## config.mk

```make
export PLATFORM = ihp-sg13g2
export DESIGN_NAME = cordic_hyperbolic_iter_flat
export DESIGN_NICKNAME = d
export VERILOG_FILES = /design/src/rtl/cordic_hyperbolic_iter_if.sv /design/src/rtl/cordic_hyperbolic_iter.sv /design/src/flat_wrapper.sv
export SDC_FILE = /design/constraint.sdc
export NUM_CORES = 1
export LEC_CHECK = 0
export BUFFER_PORTS_ARGS = -buffer_cell sg13g2_buf_2
export CORE_MARGIN = 25
export CORE_UTILIZATION = 45
export CTS_CLUSTER_SIZE = 7
export DETAILED_ROUTE_END_ITERATION = 8
export SYNTH_ARGS = -nofsm -noshare
export SYNTH_HDL_FRONTEND = slang
export SYNTH_SLANG_ARGS = --single-unit
```

## constraint.sdc

```tcl
create_clock -name clk -period 4.6 [get_ports clk]
set_clock_uncertainty 0.15 [all_clocks]
set_input_delay 0.23 -clock clk [delete_from_list [all_inputs] [get_ports clk]]
set_output_delay 0.23 -clock clk [all_outputs]
set_load 0.01 [all_outputs]
```

## src/rtl/cordic_hyperbolic_iter_if.sv

```systemverilog
// Handshake, operand, result and external atanh-ROM signals of the
// iterative hyperbolic CORDIC engine.
interface cordic_hyperbolic_iter_if #(
  parameter int FIXED_WIDTH = 16,
  parameter int ITERATIONS  = 9
);
  logic                           start;
  logic                           mode;
  logic signed [FIXED_WIDTH-1:0]  x_in;
  logic signed [FIXED_WIDTH-1:0]  y_in;
  logic signed [FIXED_WIDTH-1:0]  z_in;
  logic [$clog2(ITERATIONS)-1:0]  rom_idx;
  logic signed [FIXED_WIDTH-1:0]  rom_angle;
  logic                           busy;
  logic                           done;
  logic signed [FIXED_WIDTH-1:0]  x_out;
  logic signed [FIXED_WIDTH-1:0]  y_out;
  logic signed [FIXED_WIDTH-1:0]  z_out;

  modport master (
    output start, mode, x_in, y_in, z_in, rom_angle,
    input  rom_idx, busy, done, x_out, y_out, z_out
  );

  modport slave (
    input  start, mode, x_in, y_in, z_in, rom_angle,
    output rom_idx, busy, done, x_out, y_out, z_out
  );
endinterface

```

## src/rtl/cordic_hyperbolic_iter.sv

```systemverilog
// Iterative hyperbolic CORDIC: one micro-rotation per RUN cycle, atanh
// angles fetched combinationally from an external ROM, no gain correction.
module cordic_hyperbolic_iter #(
  parameter int FIXED_WIDTH = 16,
  parameter int ITERATIONS  = 9
) (
  input  logic                     clk,
  input  logic                     rst,
  cordic_hyperbolic_iter_if.slave  bus
);
  localparam int IW   = $clog2(ITERATIONS);
  localparam int LAST = ITERATIONS - 1;

  typedef enum logic [1:0] {IDLE, RUN, DONE} state_t;

  state_t                        state, state_n;
  logic signed [FIXED_WIDTH-1:0] x, y, z;
  logic signed [FIXED_WIDTH-1:0] x_n, y_n, z_n;
  logic signed [FIXED_WIDTH-1:0] xs, ys;
  logic signed [FIXED_WIDTH-1:0] xo, yo, zo;
  logic [IW-1:0]                 sidx;
  logic                          rep;
  logic                          mode_r;
  logic                          repeat_here;
  logic                          last_step;
  logic                          dpos;

  // Indices 4 and 13 run twice: rep marks that the first pass is done.
  always_comb begin
    repeat_here = ((int'(sidx) == 4) || (int'(sidx) == 13)) && !rep;
    last_step   = (int'(sidx) == LAST) && !repeat_here;
    xs          = x >>> sidx;
    ys          = y >>> sidx;
    dpos        = mode_r ? y[FIXED_WIDTH-1] : !z[FIXED_WIDTH-1];
    if (dpos) begin
      x_n = x + ys;
      y_n = y + xs;
      z_n = z - bus.rom_angle;
    end else begin
      x_n = x - ys;
      y_n = y - xs;
      z_n = z + bus.rom_angle;
    end
  end

  always_comb begin
    state_n = state;
    case (state)
      IDLE:    if (bus.start) state_n = RUN;
      RUN:     if (last_step) state_n = DONE;
      DONE:    state_n = IDLE;
      default: state_n = IDLE;
    endcase
  end

  always_ff @(posedge clk) begin
    if (rst) state <= IDLE;
    else     state <= state_n;
  end

  always_ff @(posedge clk) begin
    if (rst) begin
      x      <= '0;
      y      <= '0;
      z      <= '0;
      xo     <= '0;
      yo     <= '0;
      zo     <= '0;
      sidx   <= '0;
      rep    <= 1'b0;
      mode_r <= 1'b0;
    end else begin
      case (state)
        IDLE: begin
          if (bus.start) begin
            x      <= bus.x_in;
            y      <= bus.y_in;
            z      <= bus.z_in;
            mode_r <= bus.mode;
            sidx   <= IW'(1);
            rep    <= 1'b0;
          end
        end
        RUN: begin
          x <= x_n;
          y <= y_n;
          z <= z_n;
          if (repeat_here) begin
            rep <= 1'b1;
          end else begin
            rep  <= 1'b0;
            sidx <= sidx + 1'b1;
          end
          if (last_step) begin
            xo <= x_n;
            yo <= y_n;
            zo <= z_n;
          end
        end
        default: ;
      endcase
    end
  end

  assign bus.busy    = (state == RUN);
  assign bus.done    = (state == DONE);
  assign bus.rom_idx = (state == RUN) ? sidx : '0;
  assign bus.x_out   = xo;
  assign bus.y_out   = yo;
  assign bus.z_out   = zo;
endmodule

```

## src/flat_wrapper.sv

```systemverilog
// flat-port wrapper written by rule: the top's interface ports become plain ports
module cordic_hyperbolic_iter_flat 
#(
  parameter int FIXED_WIDTH = 16,
  parameter int ITERATIONS  = 9
)
  (clk, rst, bus_start, bus_mode, bus_x_in, bus_y_in, bus_z_in, bus_rom_angle, bus_rom_idx, bus_busy, bus_done, bus_x_out, bus_y_out, bus_z_out);
  cordic_hyperbolic_iter_if #(.FIXED_WIDTH(FIXED_WIDTH), .ITERATIONS(ITERATIONS)) bus_i ();
  input  logic clk;
  input  logic rst;
  input wire logic [$bits(bus_i.start)-1:0] bus_start;
  input wire logic [$bits(bus_i.mode)-1:0] bus_mode;
  input wire logic [$bits(bus_i.x_in)-1:0] bus_x_in;
  input wire logic [$bits(bus_i.y_in)-1:0] bus_y_in;
  input wire logic [$bits(bus_i.z_in)-1:0] bus_z_in;
  input wire logic [$bits(bus_i.rom_angle)-1:0] bus_rom_angle;
  output wire logic [$bits(bus_i.rom_idx)-1:0] bus_rom_idx;
  output wire logic [$bits(bus_i.busy)-1:0] bus_busy;
  output wire logic [$bits(bus_i.done)-1:0] bus_done;
  output wire logic [$bits(bus_i.x_out)-1:0] bus_x_out;
  output wire logic [$bits(bus_i.y_out)-1:0] bus_y_out;
  output wire logic [$bits(bus_i.z_out)-1:0] bus_z_out;
  assign bus_i.start = bus_start;
  assign bus_i.mode = bus_mode;
  assign bus_i.x_in = bus_x_in;
  assign bus_i.y_in = bus_y_in;
  assign bus_i.z_in = bus_z_in;
  assign bus_i.rom_angle = bus_rom_angle;
  assign bus_rom_idx = bus_i.rom_idx;
  assign bus_busy = bus_i.busy;
  assign bus_done = bus_i.done;
  assign bus_x_out = bus_i.x_out;
  assign bus_y_out = bus_i.y_out;
  assign bus_z_out = bus_i.z_out;
  cordic_hyperbolic_iter #(.FIXED_WIDTH(FIXED_WIDTH), .ITERATIONS(ITERATIONS)) u_core (.clk(clk), .rst(rst), .bus(bus_i));
endmodule
```

==> key figures, run 1 <==
Status
  – Status: finished with violations
  – Failing checks: max-fanout violations

Detailed routing
  – Final WL: 49370 µm
  – Highest routed layer: Metal5
  – Drt wl/cell: 28.84 µm
  – Metal4 routed WL: 2098 µm
  – Drt first pass iters: 5
  – ANT nets after route: 0
  – DR iter-0 viols: 679
  – Metal3 wire length: 22940 µm
  – Via density: 6.476
  – DRC: 0
  – Routed length on Metal2: 24230 µm
  – Via count: 11090

Setup path
  – Worst Path Buf+Inv: 2
  – Critical Path Source Type: register
  – CP delay by family, top: simple AND/OR/NAND/NOR gates
  – Crit path max-delay cell type: nor4_2
  – Crit Path Max Fanout: 8
  – Reg2Reg Setup Slack: 0.39 ns
  – Worst path cell trace: buf_1 > buf_2 > mux4_1 > mux2_1 > mux2_2 > nor4_2 > xnor2_1 > o21ai_1 > o21ai_1 > a221oi_1 > a22oi_1 > a21oi_1 > nor4_2 > or4_1 > nand3_1 > xnor2_1 > o21ai_1 > and2_1
  – Slowest cell delay on critical path: 0.31 ns
  – Setup crit end kind: register
  – Worst EP required: 4.65 ns
  – Crit path DAT: 4.26 ns
  – Critical path class: reg2reg
  – Most frequent CP cell: o21ai_1

Floorplanning
  – Die ar.: 67740 µm²
  – FP Rows: 55
  – Die height: 260.3 µm
  – Well Taps: 0
  – Core region area: 43610 µm²
  – Initial Utilization: 0.4562
  – DIE WIDTH: 260.3 µm
  – IO Count: 122

CTS
  – Sink Count: 104
  – CTS Buf Count: 17
  – TritonCTS clock tree: built
  – Root Buffer: buf_8
  – CTS HTree Levels: 4
  – Clk slew on worst S/H paths: 0.03 ns
  – CTS max path bufs: 2
  – Setup repair bufs after CTS: 0
  – Clock latency on the worst-skew pair: 0.31 ns

Cells and area
  – Area growth syn-to-layout: 9.795%
  – Reg area: 5095 µm²
  – Area of the multi-input gates: 12560 µm²
  – Most frequent cells in the layout: nor2_1, a21oi_1, buf_1
  – FILL cells: 2689
  – Nets: 1774
  – Most common cell after layout, fill and taps aside: nor2_1
  – Final core occ: 0.5009
  – Finished Cell Area: 21840 µm²
  – Layout cell share with drive strength beyond 1: 0.09638
  – # diodes: 0

Place
  – Placed inst area: 20820 µm²
  – Gpl congestion: 0.5233
  – DP HPWL: 39990 µm
  – Worst slack, placed: 0.5249 ns
  – IO Port Bufs: 121

Timing
  – F_max: 237.4 MHz
  – Setup TNS: 0 ns
  – Setup slack after layout: 0.3872 ns
  – Hold Fails Final Rpt: 0
  – Pins over their slew limit: 0
  – Worst hold slack: 0.02163 ns
  – Final Critical Period: 4.213 ns
  – Period utilization: 0.9158
  – Max-fanout violation count: 1
  – RSZ-0062 raised after global routing: false
  – Slew margin rel.: 0.6492
  – Final setup vio count: 0
  – Worst-margin pin slew: 0.8797 ns

Run
  – Max-cap violations: 0

Synthesis
  – Syn Area/Cell: 13.11 µm²
  – Top cells by area, synth: dfrbpq_1, a21oi_1, xnor2_1
  – Top_reg_cell synth: dfrbpq_1
  – Yosys cell types: 41
  – Seq/Total Area, Yosys: 0.2561
  – Yosys synthesis warning count: 1
  – Seq cells post-synth: 104
  – Cell taking the most area after synthesis: dfrbpq_1
  – Post-Syn Area: 19890 µm²
  – Synth Instances: 1518
  – Post-synth top area share: 0.2561

GRT
  – First-pass GRT wire length: 74590 µm
  – Initial antenna violation count: 0
  – GRT overflow: 0
  – Largest net degree at the start of global routing: 17
  – Number of global-route vias before repair: 10820
  – Total GRT Usage: 0.09359

Power
  – Comb pwr share: 0.403
  – Max IR drop VDD: 0.002913 V
  – Net Sw Frac: 0.3452
  – Internal: 2.449 mW
  – Pwr per Cell Area: 171.3 nW/µm²
  – Sequential Power Share: 0.375
  – P_sw: 1.292 mW
  – Clock Power Share: 0.222
  – Leakage: 1444 nW

Hold path
  – Worst Hold Class: in2reg
[worst reg2reg max path, delay by kind of cell, from the launching register on]
kind            cells  stage delay (ns)
simple gates        5             1.14
xor+xnor            2             0.37
buf+inv             2             0.44
mux                 3             0.63
compound gates      6             1.07
flops               1             0.29
[cell families (layout without fill, tap and decap cells)]
logic type | count (synthesis) | in the layout | share of synthesized area
buf+inv | 264 | 355 | 0.1121
xor+xnor | 127 | 127 | 0.09266
flops | 104 | 104 | 0.2561
simple gates | 565 | 565 | 0.2499
compound gates | 372 | 372 | 0.1840
other cells | 1 | 104 | 0.0003648
mux | 85 | 85 | 0.1049
[path summary, 6_finish.rpt]
path | start | to | cells past startpoint
setup / recovery | u_core.sidx[0] | u_core.bus.y_out[14] | 18
hold / removal | bus_start | u_core.state[0] | 3
setup reg to reg | u_core.sidx[0] | u_core.bus.y_out[14] | 18
hold reg to reg | u_core.bus.x_out[8] | u_core.bus.x_out[8] | 2
[synthesized netlist by cell type, types with 25 or more instances]
cell type	count
nor2_1	178
a21oi_1	166
buf_1	142
o21ai_1	122
nand2_1	119
dfrbpq_1	104
xnor2_1	94
inv_1	61
nor3_1	57
mux2_1	55
nand3_1	42
a22oi_1	37
buf_2	37
and2_1	33
xor2_1	33
mux4_1	27
a221oi_1	25
[timing repair]
action	4_1_cts	5_1_grt
hold buffers	14	0
hold endpoints to repair	14	0
gates resized for setup	0	0
[flip-flops by register name, indices dropped and copies added, names as in the netlist]
signal	flops
u_core.y	16
u_core.bus.x_out	16
u_core.bus.z_out	16
u_core.mode_r	1
u_core.state	2
u_core.sidx	4
u_core.z	16
u_core.x	16
u_core.bus.y_out	16
u_core.rep	1
[power by group through the flow]
stage	Combinational (mW)	Clock [mW]	Sequential (mW)
5_1_grt	1.65	0.883	1.41
2_1_floorplan	1.29	0	1.34
3_5_place_dp	1.47	0	1.41
6_report	1.51	0.830	1.40
4_1_cts	1.49	0.848	1.40
3_3_place_gp	1.45	0	1.41
[per-layer routing]
metal | vias to the layer above | global-route usage
Metal5 | - | 0
Metal4 | 15 | 0.0008811
Metal3 | 337 | 0.1593
Metal2 | 5174 | 0.2199
Metal1 | 5561 | -
[final cells by class]
| cell class | instances | share of cell area |
|---|---|---|
| Timing Repair Buffer | 268 | 0.1051 |
| Tie cell | 104 | 0.03455 |
| Inverter | 62 | 0.01570 |
| Clock buffer | 17 | 0.03431 |
| Clock inverter | 8 | 0.001994 |
| Multi-Input combinational cell | 1149 | 0.5751 |
| Sequential cell | 104 | 0.2332 |
[metrics by stage]
stage	std cells	total power, mW
2_1_floorplan	1621	2.623
3_3_place_gp	1673	2.859
3_5_place_dp	1673	2.881
4_1_cts	1712	3.736
5_1_grt	1712	3.948
6_report	1712	3.742
Note: power is estimated with default switching activity, not from simulation.
==> run 2, diff against run 1 <==
- CORE_ASPECT_RATIO: default -> 0.75
- clock period: 4.6 -> 4.25 ns (I/O delays scaled with it)
==> key figures, run 2 (synthesis gave the netlist of run 1 again) <==
Timing
  – Setup TNS: 0 ns (unchanged)
  – Worst-margin pin slew: 0.6388 ns (-0.2410 ns)
  – Period utilization: 0.9436 (+0.02776)
  – Final setup vio count: 0 (unchanged)
  – Max-fanout violation count: 1 (unchanged)
  – F_max: 249.4 MHz (+5.1%)
  – Final Critical Period: 4.010 ns (-0.2026 ns)
  – Pins over their slew limit: 0 (unchanged)
  – Slew margin rel.: 0.7453 (+0.09610)
  – Worst hold slack: 0.02069 ns (-0.0009339 ns)
  – Hold Fails Final Rpt: 0 (unchanged)
  – RSZ-0062 raised after global routing: false

Hold path
  – Min-Delay Path Depth: 5 (+2)
  – Worst Hold Class: in2reg
  – Hold Crit Start: bus_z_in[14]
  – Hold Path End: u_core.z[14]

Setup path
  – R2R cell count: 18 (unchanged)
  – Crit Path Max Fanout: 8 (unchanged)
  – Reg2Reg Setup Slack: 0.24 ns (-0.15 ns)
  – R2R Path End: u_core.bus.x_out[14]
  – Setup crit end kind: register
  – Slowest cell delay on critical path: 0.41 ns (+0.10 ns)
  – Launch point of the worst path: u_core.sidx[0]
  – Critical Path Source Type: register
  – Most frequent CP cell: nor4_2
  – Crit path max-delay cell type: nand4_1
  – Critical path class: reg2reg
  – Crit path DAT: 4.05 ns (-0.21 ns)
  – Worst EP required: 4.29 ns (-0.36 ns)
  – Origin of the critical flop-to-flop path: u_core.sidx[0]
  – Worst path cell trace: buf_2 > buf_1 > mux2_2 > mux4_1 > mux2_1 > nor4_2 > nand4_1 > o21ai_1 > nor3_1 > a221oi_1 > nand2b_2 > nor4_2 > nor4_2 > a221oi_1 > nor3_2 > o21ai_1 > mux2_1 > a21oi_2

Floorplanning
  – Initial Utilization: 0.4629 (+0.006683)
  – Die ar.: 67960 µm² (+0.32%)
  – DIE WIDTH: 292.8 µm (+12%)
  – Die height: 232.1 µm (-11%)
  – IO Count: 122 (unchanged)
  – Well Taps: 0 (unchanged)
  – Core region area: 42980 µm² (-1.4%)
  – FP Rows: 47 (-15%)

CTS
  – CTS Buf Count: 17 (unchanged)
  – Root Buffer: buf_8
  – Sink Count: 104 (unchanged)
  – Clk slew on worst S/H paths: 0.04 ns (about the same)
  – CTS max path bufs: 2 (unchanged)
  – CTS HTree Levels: 4 (unchanged)
  – TritonCTS clock tree: built
  – Clock latency on the worst-skew pair: 0.32 ns (about the same)

Place
  – DP HPWL: 41840 µm (+4.6%)
  – IO Port Bufs: 121 (unchanged)
  – Gpl congestion: 0.5589 (+6.8%)

Cells and area
  – # diodes: 0 (unchanged)
  – Most frequent cells in the layout: nor2_1, a21oi_1, buf_1
  – Most common cell after layout, fill and taps aside: nor2_1
  – Area growth syn-to-layout: 10.73%
  – Nets: 1791 (+0.96%)
  – Layout cell share with drive strength beyond 1: 0.09543 (-0.0009476)

Power
  – Pwr per Cell Area: 186.8 nW/µm² (+9.1%)
  – Net Sw Frac: 0.3521 (+0.006893)
  – Clock Power Share: 0.218 (-0.004)
  – Max IR drop VDD: 0.003617 V (+24%)
  – Comb pwr share: 0.414 (+0.011)
  – Sequential Power Share: 0.368 (-0.007)
  – Tot Pwr: 4.116 mW (+10%)
  – Leakage: 1410 nW (-2.4%)
  – P_sw: 1.449 mW (+12%)
  – Internal: 2.665 mW (+8.8%)

Status
  – Status: finished with violations
  – Failing checks: max-fanout violations

GRT
  – GRT overflow: 0 (unchanged)
  – Total GRT Usage: 0.09827 (+0.004675)
  – Largest net degree at the start of global routing: 17 (unchanged)
  – Number of global-route vias before repair: 11150 (+3.1%)
  – Initial antenna violation count: 0 (unchanged)
  – First-pass GRT wire length: 77490 µm (+3.9%)

Detailed routing
  – Via count: 11110 (+0.22%)
  – Via density: 6.426 (-0.77%)
  – Drt first pass iters: 5 (unchanged)
  – ANT nets after route: 0 (unchanged)
  – DR iter-0 viols: 859 (+27%)
  – DRC: 0 (unchanged)
  – Final WL: 51290 µm (+3.9%)
  – Drt wl/cell: 29.66 µm (+2.9%)

Run
  – Max-cap violations: 0 (unchanged)
-- run 2: changes by cell type in the layout (fill, tap and decap cells not counted) --
| cell | change |
|---|---|
| buf_1 | +10 |
| dlygate4sd3_1 | +7 |
-- run 2: how the worst max path moves through the flow --
stage / to / slack (ns) / cells past startpoint
after floorplan: u_core.bus.y_out[15] / 1.05 / 22
after global placement: u_core.x[14] / 0.52 / 19
after detailed placement: u_core.x[14] / 0.34 / 18
after CTS: u_core.x[14] / 0.33 / 18
after global routing: u_core.x[14] / 0.04 / 18
final: u_core.bus.x_out[14] / 0.24 / 18
-- run 2: power by group through the flow --
stage,clock [mW],combinational [mW],sequential (mW)
floorplan,0,1.39,1.45
global placement,0,1.62,1.52
detailed placement,0,1.65,1.53
CTS,0.910,1.67,1.51
global route,0.948,1.86,1.52
finish,0.898,1.70,1.51
-- run 2: per-stage QoR --
step / util / std cells / setup WS, ns / cell area (µm²)
floorplan: - / 1621 / 1.048 / 20640
global placement: 0.4862 / 1683 / 0.5202 / 20890
detailed placement: 0.4862 / 1683 / 0.3373 / 20890
CTS: 0.5126 / 1729 / 0.3295 / 22030
global route: 0.5126 / 1729 / 0.03570 / 22030
finish: 0.5126 / 1729 / 0.2397 / 22030
-- run 2: worst max-delay path, delay by kind of cell (launching register included) --
kind / cells / cell delay (ns)
AND/OR/NAND/NOR: 7 / 1.32
multiplexers: 4 / 0.88
AO/OA/AOI/OAI: 5 / 0.87
buffers and inverters: 2 / 0.42
flip-flops: 1 / 0.26
-- run 2: layer usage --
metal / wire (µm) / vias to the layer above / global-route usage
Metal1: - / 5601 / -
Metal2: 23410 / 5057 / 0.2147
Metal3: 25370 / 427 / 0.1781
Metal4: 2093 / 26 / 0.0008803
Metal5: 417 / - / 0.001979
-- run 2: final cells by class --
cell class              count  area (µm²)
fillers                  2544       20950
multi-input cells        1149       12560
flip-flops and latches    104        5095
repair buffers            285        2482
tie cells                 104       754.8
clock buffers              17       749.3
inverters                  62       342.9
clock inverters             8       43.55
-- run 2: what timing repair did --
item	4_1_cts	5_1_grt
gates resized for setup	0	0
setup buffers	0	0
hold buffers	21	0
endpoints found under the hold margin	22	0
==> run 3, diff against run 2 <==
- PLACE_DENSITY_LB_ADDON: default -> 0.1
==> key figures, run 3 (synthesis gave the netlist of run 1 again) <==
Status
  – Status: finished with violations
  – Failing checks: max-fanout violations

Floorplanning
  – DIE WIDTH: 292.8 µm (unchanged)
  – Well Taps: 0 (unchanged)
  – Initial Utilization: 0.4629 (unchanged)
  – Core region area: 42980 µm² (unchanged)
  – IO Count: 122 (unchanged)
  – FP Rows: 47 (unchanged)
  – Die ar.: 67960 µm² (unchanged)
  – Die height: 232.1 µm (unchanged)

Cells and area
  – Most frequent cells in the layout: nor2_1, a21oi_1, buf_1
  – Area growth syn-to-layout: 10.93%
  – Nets: 1797 (+0.34%)
  – Layout cell share with drive strength beyond 1: 0.1003 (+0.004857)
  – Reg area: 5095 µm² (unchanged)
  – Area of the multi-input gates: 12560 µm² (unchanged)
  – FILL cells: 2623 (+3.1%)
  – Non-Filler Instances: 1735 (+0.35%)
  – # diodes: 0 (unchanged)
  – Most common cell after layout, fill and taps aside: nor2_1

Timing
  – F_max: 254.0 MHz (+1.9%)
  – Final Critical Period: 3.937 ns (-0.07288 ns)
  – Slew margin rel.: 0.7656 (+0.02032)
  – Pins over their slew limit: 0 (unchanged)
  – Period utilization: 0.9264 (-0.01715)
  – Setup TNS: 0 ns (unchanged)
  – RSZ-0062 raised after global routing: false
  – Max-fanout violation count: 1 (unchanged)
  – Final setup vio count: 0 (unchanged)
  – Worst-margin pin slew: 0.5878 ns (-0.05096 ns)
  – Hold Fails Final Rpt: 0 (unchanged)

Detailed routing
  – Via density: 6.300 (-2.0%)
  – ANT nets after route: 0 (unchanged)
  – Via count: 10930 (-1.6%)
  – Routed length on Metal2: 24680 µm (+5.4%)
  – Metal3 wire length: 25660 µm (+1.2%)
  – Metal4 routed WL: 1270 µm (-39%)
  – DRC: 0 (unchanged)
  – DR iter-0 viols: 640 (-25%)
  – Drt wl/cell: 29.77 µm (+0.37%)
  – Drt first pass iters: 5 (unchanged)
  – Final WL: 51660 µm (+0.72%)

CTS
  – Clock latency on the worst-skew pair: 0.30 ns (-0.02 ns)
  – Root Buffer: buf_8
  – CTS HTree Levels: 4 (unchanged)
  – CTS max path bufs: 2 (unchanged)
  – CTS Buf Count: 17 (unchanged)
  – Sink Count: 104 (unchanged)
  – Clk slew on worst S/H paths: 0.04 ns (about the same)
  – Resized cells post-CTS: 0 (unchanged)
  – TritonCTS clock tree: built

Power
  – Pwr per Cell Area: 186.8 nW/µm² (about the same)
  – Tot Pwr: 4.123 mW (+0.16%)
  – Leakage: 1391 nW (-1.3%)
  – Max IR drop VDD: 0.002576 V (-29%)

Place
  – IO Port Bufs: 121 (unchanged)
  – Gpl congestion: 0.5707 (+2.1%)
  – DP HPWL: 42060 µm (+0.51%)
  – Placed cells: 1688 (+0.30%)

Setup path
  – Critical Path Source Type: register
  – R2R Path End: u_core.x[14]
  – Origin of the critical flop-to-flop path: u_core.sidx[0]
  – Reg2Reg Setup Slack: 0.31 ns (+0.07 ns)
  – R2R cell count: 20 (+2)
  – Worst EP required: 4.27 ns (-0.02 ns)
  – Crit path DAT: 3.96 ns (-0.09 ns)
  – Critical path class: reg2reg
  – Setup crit end kind: register
  – Crit Path Max Fanout: 8 (unchanged)

Hold path
  – Hold Crit Start: bus_x_in[10]
  – Hold Path End: u_core.x[10]
  – Worst Hold Class: in2reg
  – Min-Delay Path Depth: 3 (-2)

GRT
  – Total GRT Usage: 0.09868 (+0.0004057)
  – First-pass GRT wire length: 78100 µm (+0.79%)
  – Initial antenna violation count: 0 (unchanged)
  – GRT overflow: 0 (unchanged)
  – Number of global-route vias before repair: 11150 (+0.0090%)
  – Largest net degree at the start of global routing: 17 (unchanged)

Run
  – Max-cap violations: 0 (unchanged)
[run 3: cell count changes in the layout (fill, tap and decap cells not counted), sizes merged]
cell	previous run	this run
dlygate4sd3	21	18
buf	281	290
[run 3: final cells by class]
type                            instances  share of cell area
Clock buffer                           17             0.03396
Clock inverter                          8            0.001973
Inverter                               62             0.01554
Multi-Input combinational cell       1149              0.5693
Sequential cell                       104              0.2309
Tie cell                              104             0.03420
Timing Repair Buffer                  291              0.1142
[run 3: where the power goes]
group          internal (mW)  switching (mW)  total [mW]
Combinational          0.681            1.02        1.70
Sequential              1.42          0.0886        1.51
Clock                  0.570           0.338       0.909
Total                   2.67            1.45        4.12
[run 3: worst max-delay path by stage]
stage,start,slack (ns),cells past startpoint,to
after floorplan,u_core.sidx[0],1.05,22,u_core.bus.y_out[15]
after global placement,u_core.sidx[0],0.42,19,u_core.bus.x_out[14]
after detailed placement,u_core.sidx[0],0.27,19,u_core.bus.x_out[14]
after CTS,u_core.sidx[0],0.26,19,u_core.bus.x_out[14]
after global routing,u_core.sidx[0],0.06,20,u_core.x[14]
final,u_core.sidx[0],0.31,20,u_core.x[14]
[run 3: critical path, stage by stage, from the launching register on]
cell and delay, ns:
dfrbpq_1 0.21, buf_2 0.18, buf_1 0.21, buf_1 0.20, mux2_1 0.21, mux4_1 0.21, mux2_1 0.16, nor4_2 0.30
a21oi_2 0.14, mux2_1 0.14, a221oi_1 0.22, nand3b_1 0.13, o21ai_1 0.11, buf_2 0.15, nor4_2 0.07, nor4_2 0.23
a221oi_1 0.11, nor3_2 0.25, o21ai_1 0.18, and3_1 0.13, nor4_2 0.10
[run 3: routing by layer]
metal | up-vias | GRT usage | part of all wire
Metal1 | 5611 | - | -
Metal3 | 219 | 0.1796 | 0.50
Metal5 | - | 0 | 0.00093
Metal2 | 5096 | 0.2176 | 0.48
Metal4 | 4 | 0.0004401 | 0.025
[run 3: timing repair]
| item | CTS | global route |
|---|---|---|
| endpoints found under the hold margin | 18 | 1 |
| endpoints found under the setup margin | 0 | 6 |
| hold buffers | 17 | 1 |
| setup buffers | 0 | 4 |
[run 3: per-stage QoR]
step | util | setup WS, ns | cell area, µm² | hold WS [ns]
after global placement | 0.4873 | 0.4225 | 20940 | 0.1384
after CTS | 0.5122 | 0.2577 | 22010 | 0.005418
after global routing | 0.5135 | 0.05720 | 22070 | 0.004708
after detailed placement | 0.4873 | 0.2689 | 20940 | 0.1415
after floorplan | - | 1.048 | 20640 | 0.1233
final | 0.5135 | 0.3126 | 22070 | 0.02635
